==> src/rtl/operand_fetch_stage.sv <==
// Fetch->decode pipeline register with valid/ready handshake, flush, halt and RV immediate pre-decode.
// Define OF_SKID_BUFFER_EN to add a one-entry skid buffer (registered in_ready, capacity 2).
module operand_fetch_stage #(
    parameter int              XLEN     = 32,
    parameter logic [XLEN-1:0] RESET_PC = '0
) (
    input  logic            clk,
    input  logic            rst,
    input  logic            flush,
    input  logic            halt,
    input  logic            in_valid,
    output logic            in_ready,
    input  logic [XLEN-1:0] pc_in,
    input  logic [31:0]     instruction_in,
    output logic            out_valid,
    input  logic            out_ready,
    output logic [XLEN-1:0] pc_out,
    output logic [31:0]     instruction_out,
    output logic [XLEN-1:0] imm_i,
    output logic [XLEN-1:0] imm_s,
    output logic [XLEN-1:0] imm_b,
    output logic [XLEN-1:0] imm_u,
    output logic [XLEN-1:0] imm_j,
    output logic [XLEN-1:0] imm_sel,
    output logic [2:0]      imm_fmt
);

    localparam logic [2:0]  FMT_NONE = 3'd0;
    localparam logic [2:0]  FMT_I    = 3'd1;
    localparam logic [2:0]  FMT_S    = 3'd2;
    localparam logic [2:0]  FMT_B    = 3'd3;
    localparam logic [2:0]  FMT_U    = 3'd4;
    localparam logic [2:0]  FMT_J    = 3'd5;
    localparam logic [31:0] NOP      = 32'h0000_0013;

    logic            r_out_valid;
    logic [XLEN-1:0] r_pc;
    logic [31:0]     r_instr;
    logic [XLEN-1:0] r_imm_i, r_imm_s, r_imm_b, r_imm_u, r_imm_j, r_imm_sel;
    logic [2:0]      r_imm_fmt;

    logic            w_in_ready;
    logic            w_in_xfer;
    logic            w_out_xfer;
    logic            w_load;
    logic [XLEN-1:0] w_src_pc;
    logic [31:0]     w_src_instr;
    logic [XLEN-1:0] w_imm_i, w_imm_s, w_imm_b, w_imm_u, w_imm_j, w_imm_sel;
    logic [2:0]      w_imm_fmt;

    function automatic logic [XLEN-1:0] sext32(input logic [31:0] v);
        return XLEN'($signed(v));
    endfunction

    // Decode sees no handshake while halted, so out_ready is masked here.
    assign w_out_xfer = r_out_valid & out_ready & ~halt;
    assign w_in_xfer  = in_valid & w_in_ready;

`ifdef OF_SKID_BUFFER_EN
    logic            r_skid_valid;
    logic [XLEN-1:0] r_skid_pc;
    logic [31:0]     r_skid_instr;
    logic            w_out_free;
    logic            w_skid_load;

    assign w_in_ready  = ~r_skid_valid & ~halt;
    assign w_out_free  = ~r_out_valid | w_out_xfer;
    assign w_load      = ~flush & ~halt & w_out_free & (r_skid_valid | w_in_xfer);
    assign w_skid_load = ~flush & w_in_xfer & ~w_out_free;
    assign w_src_pc    = r_skid_valid ? r_skid_pc    : pc_in;
    assign w_src_instr = r_skid_valid ? r_skid_instr : instruction_in;

    always_ff @(posedge clk or posedge rst) begin
        if (rst) begin
            r_skid_valid <= 1'b0;
            r_skid_pc    <= '0;
            r_skid_instr <= NOP;
        end else begin
            if (flush) begin
                r_skid_valid <= 1'b0;
            end else if (w_skid_load) begin
                r_skid_valid <= 1'b1;
            end else if (r_skid_valid && w_load) begin
                r_skid_valid <= 1'b0;
            end
            if (w_skid_load) begin
                r_skid_pc    <= pc_in;
                r_skid_instr <= instruction_in;
            end
        end
    end
`else
    assign w_in_ready  = ~halt & (~r_out_valid | out_ready);
    assign w_load      = ~flush & w_in_xfer;
    assign w_src_pc    = pc_in;
    assign w_src_instr = instruction_in;
`endif

    assign w_imm_i = sext32({{20{w_src_instr[31]}}, w_src_instr[31:20]});
    assign w_imm_s = sext32({{20{w_src_instr[31]}}, w_src_instr[31:25], w_src_instr[11:7]});
    assign w_imm_b = sext32({{19{w_src_instr[31]}}, w_src_instr[31], w_src_instr[7],
                             w_src_instr[30:25], w_src_instr[11:8], 1'b0});
    assign w_imm_u = sext32({w_src_instr[31:12], 12'h000});
    assign w_imm_j = sext32({{11{w_src_instr[31]}}, w_src_instr[31], w_src_instr[19:12],
                             w_src_instr[20], w_src_instr[30:21], 1'b0});

    always_comb begin
        w_imm_fmt = FMT_NONE;
        case (w_src_instr[6:0])
            7'b0000011, 7'b0010011, 7'b1100111, 7'b0011011: w_imm_fmt = FMT_I;
            7'b0100011:                                     w_imm_fmt = FMT_S;
            7'b1100011:                                     w_imm_fmt = FMT_B;
            7'b0110111, 7'b0010111:                         w_imm_fmt = FMT_U;
            7'b1101111:                                     w_imm_fmt = FMT_J;
            default:                                        w_imm_fmt = FMT_NONE;
        endcase
    end

    always_comb begin
        w_imm_sel = '0;
        case (w_imm_fmt)
            FMT_I:   w_imm_sel = w_imm_i;
            FMT_S:   w_imm_sel = w_imm_s;
            FMT_B:   w_imm_sel = w_imm_b;
            FMT_U:   w_imm_sel = w_imm_u;
            FMT_J:   w_imm_sel = w_imm_j;
            default: w_imm_sel = '0;
        endcase
    end

    always_ff @(posedge clk or posedge rst) begin
        if (rst) begin
            r_out_valid <= 1'b0;
            r_pc        <= RESET_PC;
            r_instr     <= NOP;
            r_imm_i     <= '0;
            r_imm_s     <= '0;
            r_imm_b     <= '0;
            r_imm_u     <= '0;
            r_imm_j     <= '0;
            r_imm_sel   <= '0;
            r_imm_fmt   <= FMT_NONE;
        end else begin
            if (flush) begin
                r_out_valid <= 1'b0;
            end else if (!halt) begin
                if (w_load) begin
                    r_out_valid <= 1'b1;
                end else if (w_out_xfer) begin
                    r_out_valid <= 1'b0;
                end
            end
            if (w_load) begin
                r_pc      <= w_src_pc;
                r_instr   <= w_src_instr;
                r_imm_i   <= w_imm_i;
                r_imm_s   <= w_imm_s;
                r_imm_b   <= w_imm_b;
                r_imm_u   <= w_imm_u;
                r_imm_j   <= w_imm_j;
                r_imm_sel <= w_imm_sel;
                r_imm_fmt <= w_imm_fmt;
            end
        end
    end

    assign in_ready        = w_in_ready;
    assign out_valid       = r_out_valid;
    assign pc_out          = r_pc;
    assign instruction_out = r_instr;
    assign imm_i           = r_imm_i;
    assign imm_s           = r_imm_s;
    assign imm_b           = r_imm_b;
    assign imm_u           = r_imm_u;
    assign imm_j           = r_imm_j;
    assign imm_sel         = r_imm_sel;
    assign imm_fmt         = r_imm_fmt;

endmodule

==> config.mk <==
export PLATFORM = asap7
export DESIGN_NAME = operand_fetch_stage
export DESIGN_NICKNAME = d
export VERILOG_FILES = /design/src/rtl/operand_fetch_stage.sv
export SDC_FILE = /design/constraint.sdc
export NUM_CORES = 1
export LEC_CHECK = 0
export ABC_AREA = 1
export BUFFER_PORTS_ARGS = -buffer_cell BUFx2_ASAP7_75t_R
export CAP_MARGIN = 40
export CORE_AREA = 1 1 13.8 15.3
export CORNER = TC
export DETAILED_ROUTE_END_ITERATION = 12
export DIE_AREA = 0 0 14.8 16.3
export GPL_TIMING_DRIVEN = 0
export HOLD_SLACK_MARGIN = 8.0
export MAX_ROUTING_LAYER = M5
export PLACE_DENSITY = 0.81
export SETUP_SLACK_MARGIN = 15.0
export SLEW_MARGIN = 20
export SYNTH_ARGS = -nofsm -noshare
export SYNTH_HDL_FRONTEND = slang
export SYNTH_SLANG_ARGS = --single-unit
==> constraint.sdc <==
# times in ps, capacitances in fF
create_clock -name clk -period 560 [get_ports clk]
set_input_delay 56 -clock clk [delete_from_list [all_inputs] [get_ports clk]]
set_output_delay 56 -clock clk [all_outputs]
set_load 3 [all_outputs]
== After elaboration in Yosys (flattened, before gate mapping) ==
Cells that the tools add are included.

* Register bits after elaboration: 176
* Bits in latches: 0
* Bits in writable memories: 0
* Memory bits (read-only): 0
* Input bits: 70
* Output and inout bits: 261
* Word-level logic and storage cells: 44
* Memories: 0

* Add/sub/neg operators: 0
* $mul: 0
* Divide/modulo/power cells: 0
* Order comparisons: 0
* Equality and inequality tests: 15
* Shifts and indexed selects: 0
* Multiplexer cells: 6
* Bitwise gates (word level): 9
* Reductions and logical operators: 4

{| class="wikitable"
|+ Operator list
! cell !! count
|-
| 32-bit case mux with 5 select lines || 1
|-
| 7-bit by 5-bit == test with 1-bit output (second input constant) || 3
|-
| 7-bit == test (second input constant) || 3
|-
| 3-bit case mux with 5 select lines || 1
|-
| 7-bit by 6-bit == test with 1-bit output (second input constant) || 2
|-
| 7-bit by 2-bit == test with 1-bit output (second input constant) || 1
|-
| 3-bit by 2-bit == test with 1-bit output (second input constant) || 2
|-
| 3-bit == test (second input constant) || 2
|-
| 1-bit AND || 5
|-
| 1-bit 2-to-1 mux || 4
|-
| 4-bit OR reduction || 1
|-
| 3-bit by 1-bit == test with 1-bit output (second input constant) || 1
|-
| 1-bit inverter || 3
|-
| 3-bit nonzero test || 1
|-
| 2-bit inequality test (second input constant) || 1
|-
| 2-bit AND reduction || 1
|-
| 2-bit OR reduction || 1
|-
| 1-bit bitwise OR || 1
|}

== Logic depth before layout (Yosys ltp) ==
Gate-level depths: netlist of run 1.

* Word-level depth: 8
* Gate-level depth with buffers: 8
* Depth with buffers taken out: 7

== Least setup slack after synthesis of run 1 ==
No wires, ideal clock.

* Path kind: register -> output
* Start: register, netlist name instruction_out[31]
* End: output imm_b[13]
* Arrival: 298.0 ps
* Data required time: 504.0 ps
* Path slack: 206.0 ps
* Stages on the path, launching flop included: 3
* Buffers on the path: 1
* Cells stage by stage: DFFASRHQNx1 -> INVx1 -> BUFx2

{| class="wikitable"
|+ RTL lines
! item !! RTL line !! text
|-
| end, declared || 21 || <nowiki>output logic [XLEN-1:0] imm_b,</nowiki>
|}

== Worst setup path in the final report of run 1 ==
* Start: register r_out_valid (netlist: out_valid)
* End: output in_ready

* Cells in the longest elaborated chain, start to end: 3

{| class="wikitable"
|+ Ends and longest elaborated chain
! item !! RTL line !! text
|-
| start, declared || 36 || <nowiki>logic r_out_valid;</nowiki>
|-
| start signal, assigned || 133 || <nowiki>r_out_valid <= 1'b0;</nowiki>
|-
| start signal, assigned || 145 || <nowiki>r_out_valid <= 1'b0;</nowiki>
|-
| start signal, assigned || 148 || <nowiki>r_out_valid <= 1'b1;</nowiki>
|-
| 1-bit inverter || 93 || <nowiki>assign w_in_ready = ~halt & (~r_out_valid | out_ready);</nowiki>
|-
| 1-bit bitwise OR || 93 ||
|-
| 1-bit AND || 93 ||
|-
| end, declared || 12 || <nowiki>output logic in_ready,</nowiki>
|}

Every way passes these cells.

==> results.py, run 1 <==
metrics = {
    "status": {
        "status": "complete, no violations",
    },
    "worst_setup_path": {
        "r2r-start": "out_valid",
        "reg2reg_depth": 7,
        "r2r_slack_ps": 283,
        "r2r_end": "pc_out[14]",
        "worstPathRequired_ps": 504,
        "start_kind": "register",
        "worst_setup_path_end_kind": "output pin",
        "crit_arrival_ps": 293,
        "worstSetupPathType": "register to output pin",
        "critical_path.max_fanout": 10,
    },
    "grt": {
        "m2_usage": 0.232,
        "grt_max_degree": 44,
        "globalRoute.busiestLayer": "M2",
        "grt_use_total": 0.139,
        "overflow": 0,
        "use_m4": 0.0525,
        "m3_usage": 0.199,
        "grt_pass1_vias": 6495,
        "grt_first_pass_wirelength_um": 3250,
    },
    "sta": {
        "fin_setup_tns_ps": 0,
        "rsz0062_at_grt": "false",
        "worstMarginPinSlew_ps": 102,
        "finalCritPeriodShare": 0.623,
        "period_needed_ps": 349,
        "layout_setup_ws_ps": 211,
        "finalSetupViolCount": 0,
        "fmax_mhz": 2870,
        "relSlewSlack": 0.680,
        "hold_viol_final": 0,
        "skew_ps": 3.82,
        "drv_slew": 0,
    },
    "yosys": {
        "ys.warnings.count": 1,
        "synth-xor-area-share": 0,
        "synth_cell_types": 27,
        "synthAdderAreaFrac": 0,
        "ys.flop_type": "DFFASRHQNx1",
        "synth.largest_area_cell": "DFFASRHQNx1",
        "synth_comb_area_leader": "buffers and inverters",
        "synthCells": 693,
        "synth_simple_gate_area_frac": 0.167,
        "syn-mean-instance-area_um2": 0.122,
        "synth.cell_area_um2": 84.9,
        "yosysSeqAreaShare": 0.447,
        "synth.top_cell.area_share": 0.447,
        "ys_ff_latch": 100,
        "synth_compound_area_frac": 0.153,
        "synth.area.top_cells": "DFFASRHQNx1 (45%), BUFx2 (16%), AO21x1 (6.9%), AND3x1 (6.6%), INVx1 (6.3%)",
        "async_reset_ff_frac": 1.00,
    },
    "min_path": {
        "worstHoldStart": "instruction_in[15]",
        "hold_class": "input pin to register",
        "hold_end": "imm_sel[15]",
        "hold_depth": 3,
    },
    "detailed_routing": {
        "drc": 0,
        "vias": 7045,
        "ant_nets": 0,
        "via_per_inst": 5.63,
        "wirelength_um": 2170,
        "drtIter0Drc": 162,
        "wl_per_cell_um": 1.73,
        "first_pass_iters": 3,
    },
    "floorplanning": {
        "die-area_um2": 241,
        "ios": 331,
        "num_rows": 52,
        "die_w_um": 14.8,
        "die_h_um": 16.3,
        "core-area_um2": 179,
        "initial_core_util": 0.474,
    },
    "cts": {
        "cts_setup_buffers": 0,
        "clkSlewWorstSetupHoldPaths_ps": 29,
        "cts_resized": 0,
        "cts-htree-levels": 3,
        "clk_latency_ps": 65,
        "clock-sinks": 100,
        "cts.root.buffer_cell": "BUFx4",
        "clock_path_buffers": 2,
        "cts_tree": "done",
        "postCtsHoldBufs": 4,
        "cts_inserted_buffers": 9,
    },
    "layout": {
        "antenna_cells": 0,
        "synthToLayoutAreaGrowth_pct": 41.1,
        "drive_above_1_share": 0.483,
        "finalInstanceArea_um2": 120,
        "final_cell_mix": "BUFx2 (505), INVx1 (121), DFFASRHQNx1 (100), TIEHIx1 (100), AO21x1 (67)",
        "layout_commonest_cell": "BUFx2",
        "fillerInstances": 1017,
        "finalNetCount": 1214,
    },
    "placed_design": {
        "dpl_worst_slack_ps": 284,
        "placed_area_um2": 117,
        "hpwl_um": 1780,
        "gp_congestion": 0.595,
        "portBuffers": 316,
    },
    "power": {
        "power_mw": 0.741,
        "ir_drop_uv": 1770,
        "cellLeakagePower_nw": 88.8,
        "p_per_area_nw_per_um2": 6180,
    },
    "flow_run": {
        "maxCapViolations": 0,
    },
}
==> state kept, by name, indices dropped and copies added, names as in the netlist <==
name	cells
imm_fmt	3
imm_sel	32
instruction_out	32
out_valid	1
pc_out	32
==> stage by stage <==
stage               std cells  hold WS, ps   util
floorplan                 805         54.7      -
global placement         1225         56.4  0.647
detailed placement       1229         56.7  0.656
CTS                      1248         8.56  0.668
global route             1252         8.95  0.669
finish                   1252         11.9  0.669
==> worst max path at each step <==
stage	from	end	slack [ps]
after global placement	rst	instruction_out[4]	2
after CTS	out_valid	in_ready	211
after detailed placement	halt	in_ready	284
final	out_valid	in_ready	211
after floorplan	rst	instruction_out[0]	119
after global routing	out_valid	in_ready	198
==> critical path, stage by stage, from the launching register on <==
cell,delay [ps]
DFFASRHQNx1,77
OAI21x1,27
INVx2,16
BUFx2,35
BUFx2,38
BUFx2,31
==> area by class of cell <==
cell class | instances | area [µm²] | share of cell area
Tap cell | 104 | 3.03 | 0.0253
Clock buffer | 13 | 1.68 | 0.0140
Inverter | 129 | 5.85 | 0.0488
Buffer | 189 | 14.0 | 0.117
Timing Repair Buffer | 328 | 25.0 | 0.209
Tie cell | 114 | 4.99 | 0.0416
Sequential cell | 100 | 37.9 | 0.316
Clock inverter | 2 | 0.175 | 0.00146
Multi-Input combinational cell | 273 | 27.1 | 0.226
==> routing by layer <==
metal  vias to the layer above  wire, µm  share of wire
M7                           -         0              0
M6                           0         0              0
M5                           0       151          0.070
M4                         142       328           0.15
M3                         534       944           0.44
M2                        3616       743           0.34
M1                        2753         -              -
==> Yosys cell counts, types with 2 or more instances <==
library cell	number
OAI21x1	31
AOI22x1	4
INVx4	2
NAND3x2	2
BUFx2	181
INVx2	4
AO21x1	67
AOI21x1	23
NAND3x1	2
NOR2x1	42
OA21x2	2
NAND2x2	6
INVx1	123
AND3x1	64
NOR2x2	2
NOR3x1	4
NAND2x1	20
DFFASRHQNx1	100
BUFx3	6
==> report_power, final <==
part	internal [mW]	switching [mW]
clock network	0.0578	0.0691
logic	0.172	0.219
registers	0.212	0.0108
total	0.442	0.299
==> logic make-up after synthesis <==
family	after synthesis
other	2
and+or+nand+nor	146
DFF	100
buffers and inverters	318
AOI/OAI and AO/OA	127
No activity file was read; power rests on OpenSTA's default activity.
==> run 2, diff against run 1 <==
- clock period: 560 -> 350 ps (I/O delays scaled with it)
==> run 2 against run 1 <==
Net effect:
- sequential power is 60% higher
- final area rose by 4.7%
- highest routed layer unchanged
- wire length up 6.0%
- count of clock-buffer cells in the layout down 1
- combinational power grew 65%
- register-to-register slack lost 210 ps
- cell count up 6.4%
- largest cell class unchanged
- sequential share of layout area shrank 1.4 points
- via count grew 5.8%
==> results.py, run 2 (same netlist as run 1, synthesis figures left out) <==
metrics = {
    "status": {
        "status": "complete, no violations",
    },
    "placed_design": {
        "portBuffers": 316,
        "gp_congestion": 0.592,
        "hpwl_um": 1800,
    },
    "grt": {
        "grt_use_total": 0.147,
        "grt_pass1_vias": 6934,
        "grt_first_pass_wirelength_um": 3430,
        "overflow": 0,
        "grt_max_degree": 44,
    },
    "power": {
        "power.switching_mw": 0.493,
        "intPower_mw": 0.702,
        "p_seq_frac": 0.298,
        "power_frac_comb": 0.539,
        "cellLeakagePower_nw": 94.0,
        "switching_share": 0.412,
        "clockPowerShare": 0.163,
        "power_mw": 1.20,
        "ir_drop_uv": 3360,
        "p_per_area_nw_per_um2": 9540,
    },
    "detailed_routing": {
        "via_per_inst": 5.60,
        "vias": 7455,
        "ant_nets": 0,
        "drc": 0,
        "wirelength_um": 2300,
        "wl_per_cell_um": 1.73,
        "first_pass_iters": 4,
        "drtIter0Drc": 166,
    },
    "cts": {
        "cts_tree": "done",
        "clk_latency_ps": 66,
        "clkSlewWorstSetupHoldPaths_ps": 34,
        "cts-htree-levels": 3,
        "cts_inserted_buffers": 9,
        "cts.root.buffer_cell": "BUFx4",
        "clock-sinks": 100,
        "clock_path_buffers": 2,
    },
    "sta": {
        "skew_ps": 4.24,
        "fmax_mhz": 3170,
        "rsz0062_at_grt": "false",
        "fin_setup_tns_ps": 0,
        "period_needed_ps": 316,
        "relSlewSlack": 0.693,
        "drv_slew": 0,
        "finalCritPeriodShare": 0.903,
        "hold_viol_final": 0,
        "worstMarginPinSlew_ps": 98.4,
        "finalSetupViolCount": 0,
    },
    "floorplanning": {
        "die_h_um": 16.3,
        "core-area_um2": 179,
        "initial_core_util": 0.474,
        "die_w_um": 14.8,
        "ios": 331,
        "die-area_um2": 241,
        "num_rows": 52,
    },
    "min_path": {
        "hold_class": "input pin to register",
        "worstHoldStart": "instruction_in[13]",
    },
    "worst_setup_path": {
        "crit_arrival_ps": 281,
        "r2r_end": "instruction_out[25]",
        "reg2reg_depth": 7,
        "worstSetupPathType": "register to output pin",
        "r2r_slack_ps": 75,
        "r2r-start": "out_valid",
        "critical_path.max_fanout": 28,
        "worst_setup_path_end_kind": "output pin",
        "crit_path_start": "instruction_out[31]",
        "critPathCapture": "imm_b[22]",
        "start_kind": "register",
        "worstPathRequired_ps": 315,
    },
    "layout": {
        "finalNetCount": 1293,
        "drive_above_1_share": 0.517,
        "antenna_cells": 0,
        "final_core_util": 0.701,
        "layout_commonest_cell": "BUFx2",
        "synthToLayoutAreaGrowth_pct": 47.7,
        "final_cell_mix": "BUFx2 (582), INVx1 (121), DFFASRHQNx1 (100), TIEHIx1 (100), AO21x1 (67)",
    },
    "flow_run": {
        "maxCapViolations": 0,
    },
}
-- run 2: changes by cell type in the layout (fill, tap and decap cells not counted) --
cell / before / now
BUFx2: 505 / 582
BUFx16f: 1 / 0
BUFx8: 2 / 1
INVx3: 1 / 0
INVx5: 1 / 2
INVx4: 3 / 6
BUFx3: 6 / 8
-- run 2: layout make-up --
class / instances / area, µm²
multi-input combinational: 273 / 27.1
tie: 114 / 4.99
inverter: 129 / 5.88
timing repair buffer: 407 / 30.7
clock inverter: 4 / 0.379
clock buffer: 12 / 1.37
sequential: 100 / 37.9
timing repair inverter: 1 / 0.0583
fill: 942 / 53.6
buffer: 188 / 13.9
tap: 104 / 3.03
-- run 2: power groups by stage --
stage / Sequential, mW / Clock, mW / Combinational, mW
6_report: 0.357 / 0.195 / 0.644
5_1_grt: 0.359 / 0.206 / 0.672
2_1_floorplan: 0.363 / 0 / 0.413
4_1_cts: 0.357 / 0.196 / 0.644
3_3_place_gp: 0.364 / 0 / 0.623
3_5_place_dp: 0.365 / 0 / 0.626
-- run 2: what timing repair did --
item,4_1_cts,5_1_grt
hold endpoints to repair,110,6
setup buffers,0,2
hold buffers,79,6
resized for setup,1,1
cloned,0,1
setup endpoints to repair,24,25
-- run 2: how the worst min path moves through the flow --
| stage | end | cells past startpoint | slack [ps] |
|---|---|---|---|
| 5_1_grt | instruction_out[14] | 4 | 8 |
| 6_report | instruction_out[13] | 4 | 11 |
| 4_1_cts | imm_sel[0] | 4 | 9 |
| 2_1_floorplan | imm_sel[12] | 2 | 44 |
| 3_5_place_dp | pc_out[18] | 2 | 47 |
| 3_3_place_gp | imm_sel[10] | 1 | 57 |
-- run 2: stage by stage --
stage               std cells  hold slack [ps]  cell area [µm²]  setup WS [ps]
finish                   1332             10.9              125           34.1
floorplan                 805             44.3             89.8           17.0
global placement         1225             56.6              116          -19.0
global route             1332             8.15              125           20.5
detailed placement       1229             47.4              117           77.9
CTS                      1324             9.07              125           18.4
-- run 2: layer usage --
| metal | wire length (µm) | track usage |
|---|---|---|
| M3 | 1090 | 0.228 |
| M7 | 0 | - |
| M5 | 135 | 0.0424 |
| M4 | 310 | 0.0441 |
| M6 | 0 | - |
| M2 | 763 | 0.238 |
-- run 2: worst max-delay path, cell delays in order, from the launching register on --
cell and delay [ps]:
DFFASRHQNx1 76, INVx4 25, BUFx12 36, BUFx10 29
BUFx2 22, BUFx2 22
==> run 3, diff against run 2 <==
--- a/config.mk
+++ b/config.mk
@@ -8,8 +8,9 @@
 export ABC_AREA = 1
+export ABC_CLOCK_PERIOD_IN_PS = 350
 export BUFFER_PORTS_ARGS = -buffer_cell BUFx2_ASAP7_75t_R
 export CAP_MARGIN = 40
-export CORE_AREA = 1 1 13.8 15.3
+export CORE_AREA = 1 1 15.8 17.5
 export CORNER = TC
 export DETAILED_ROUTE_END_ITERATION = 12
-export DIE_AREA = 0 0 14.8 16.3
+export DIE_AREA = 0 0 16.8 18.5
 export GPL_TIMING_DRIVEN = 0
@@ -17,3 +18,2 @@
 export MAX_ROUTING_LAYER = M5
-export PLACE_DENSITY = 0.81
 export SETUP_SLACK_MARGIN = 15.0
==> constraint.sdc (replaced) <==
# times in ps, capacitances in fF
create_clock -name clk -period 350 [get_ports clk]
set_input_delay 17.5 -clock clk [delete_from_list [all_inputs] [get_ports clk]]
set_output_delay 17.5 -clock clk [all_outputs]
set_load 3 [all_outputs]
==> run 3 against run 2 <==
Net effect:
- utilization shrank 15 points
- combinational power grew 2%
- worst hold slack gained 0.76 ps
- first-iteration DRC count shrank 39%
- flip-flop and latch count is the same
- sequential power is essentially flat
- clock power shrank 9%
- cell count grew 7.4%
- setup slack gained 4.0 ps
- final area grew 5.0%
- die area grew 29%
- non-clock buffer count grew 84
- critical path type unchanged
==> results.py, run 3 (same netlist as run 1, synthesis figures left out) <==
metrics = {
    "floorplanning": {
        "ios": 331,
        "initial_core_util": 0.355,
        "die_w_um": 16.8,
        "core-area_um2": 239,
        "die-area_um2": 311,
        "die_h_um": 18.5,
        "num_rows": 60,
    },
    "placed_design": {
        "dp.cells": 1245,
        "hpwl_um": 1850,
        "placed_area_um2": 118,
        "dpl_worst_slack_ps": 72.9,
        "gp_congestion": 0.580,
        "portBuffers": 316,
    },
    "grt": {
        "grt_pass1_vias": 7140,
        "grt_first_pass_wirelength_um": 3630,
        "grt_max_degree": 40,
        "overflow": 0,
        "grt_use_total": 0.119,
    },
    "status": {
        "status": "complete, no violations",
    },
    "worst_setup_path": {
        "reg2reg_depth": 7,
        "r2r_slack_ps": 70,
        "crit_path_start": "out_valid",
        "crit_arrival_ps": 294,
        "critical_path.max_fanout": 10,
        "worstPathRequired_ps": 333,
        "worst_setup_path_end_kind": "output pin",
        "r2r_end": "instruction_out[7]",
        "start_kind": "register",
        "worstSetupPathType": "register to output pin",
        "r2r-start": "out_valid",
    },
    "detailed_routing": {
        "m3WireLength_um": 1100,
        "wirelength_um": 2430,
        "wl_m4_um": 290,
        "wl_per_cell_um": 1.70,
        "drc": 0,
        "first_pass_iters": 3,
        "wl_m2_um": 922,
        "top_layer": "M5",
        "drtIter0Drc": 101,
        "via_per_inst": 5.43,
        "ant_nets": 0,
        "vias": 7762,
    },
    "cts": {
        "clock_path_buffers": 2,
        "clock-sinks": 100,
        "cts-htree-levels": 3,
        "clk_latency_ps": 66,
        "clkSlewWorstSetupHoldPaths_ps": 32,
        "cts_inserted_buffers": 9,
        "cts_tree": "done",
        "cts.root.buffer_cell": "BUFx4",
    },
    "sta": {
        "relSlewSlack": 0.520,
        "finalSetupViolCount": 0,
        "period_needed_ps": 312,
        "layout_setup_ws_ps": 38.1,
        "skew_ps": 4.26,
        "rsz0062_at_grt": "false",
        "holdWs_ps": 11.6,
        "fmax_mhz": 3210,
        "fin_setup_tns_ps": 0,
        "hold_viol_final": 0,
        "drv_slew": 0,
        "finalCritPeriodShare": 0.891,
        "worstMarginPinSlew_ps": 154,
    },
    "power": {
        "p_per_area_nw_per_um2": 9050,
        "cellLeakagePower_nw": 100,
        "ir_drop_uv": 3690,
        "power_mw": 1.19,
    },
    "layout": {
        "finalNetCount": 1376,
        "final_core_util": 0.551,
        "antenna_cells": 0,
        "finalInstanceArea_um2": 132,
        "synthToLayoutAreaGrowth_pct": 55.1,
        "layout_commonest_cell": "BUFx2",
        "fin_cells": 1430,
        "final_cell_mix": "BUFx2 (666), INVx1 (121), DFFASRHQNx1 (100), TIEHIx1 (100), AO21x1 (67)",
        "drive_above_1_share": 0.547,
    },
    "min_path": {
        "hold_class": "input pin to register",
        "hold_end": "pc_out[24]",
        "worstHoldStart": "pc_in[24]",
        "hold_depth": 5,
    },
    "flow_run": {
        "maxCapViolations": 0,
    },
}
## run 3: cell types whose count changed in the layout (fill, tap and decap cells not counted), sizes merged
cell	previous run	this run
BUF	607	689
## run 3: routing by layer
layer  vias up  global-route usage
M6           0                   -
M1        3077                   -
M4         130              0.0395
M3         498               0.176
M5           0              0.0282
M7           -                   -
M2        4057               0.204
## run 3: critical path, cell delays in order, from the launching register on
cell and delay, ps:
DFFASRHQNx1 77, OAI21x1 29, INVx2 16, BUFx2 36
BUFx3 35, BUFx2 29
## run 3: final cells by class
class | instances | area [µm²]
tap | 120 | 3.50
buffer | 189 | 14.0
multi-input combinational | 273 | 27.1
clock buffer | 10 | 0.991
fill | 1417 | 107
tie | 114 | 4.99
clock inverter | 5 | 0.467
inverter | 129 | 5.85
timing repair buffer | 490 | 36.8
sequential | 100 | 37.9
## run 3: what timing repair did
| item | CTS | global route |
|---|---|---|
| setup endpoints to repair | 0 | 1 |
| hold buffers | 149 | 20 |
| endpoints found under the hold margin | 137 | 20 |
| resized for setup | 0 | 1 |
| setup buffers | 0 | 1 |
## run 3: where the power goes
group | leakage, nW | switching (mW) | internal, mW | total, mW
combinational | 81.6 | 0.359 | 0.299 | 0.658
clock | 1.71 | 0.120 | 0.0576 | 0.178
sequential | 16.7 | 0.0168 | 0.339 | 0.356
total | 100 | 0.496 | 0.695 | 1.19
## run 3: how the worst max path moves through the flow
stage / end / slack (ps) / cells after the start
final: in_ready / 38 / 5
after global routing: in_ready / 23 / 5
after CTS: in_ready / 28 / 5
after detailed placement: instruction_out[20] / 73 / 7
after global placement: imm_s[19] / -8 / 3
after floorplan: imm_b[13] / 35 / 2
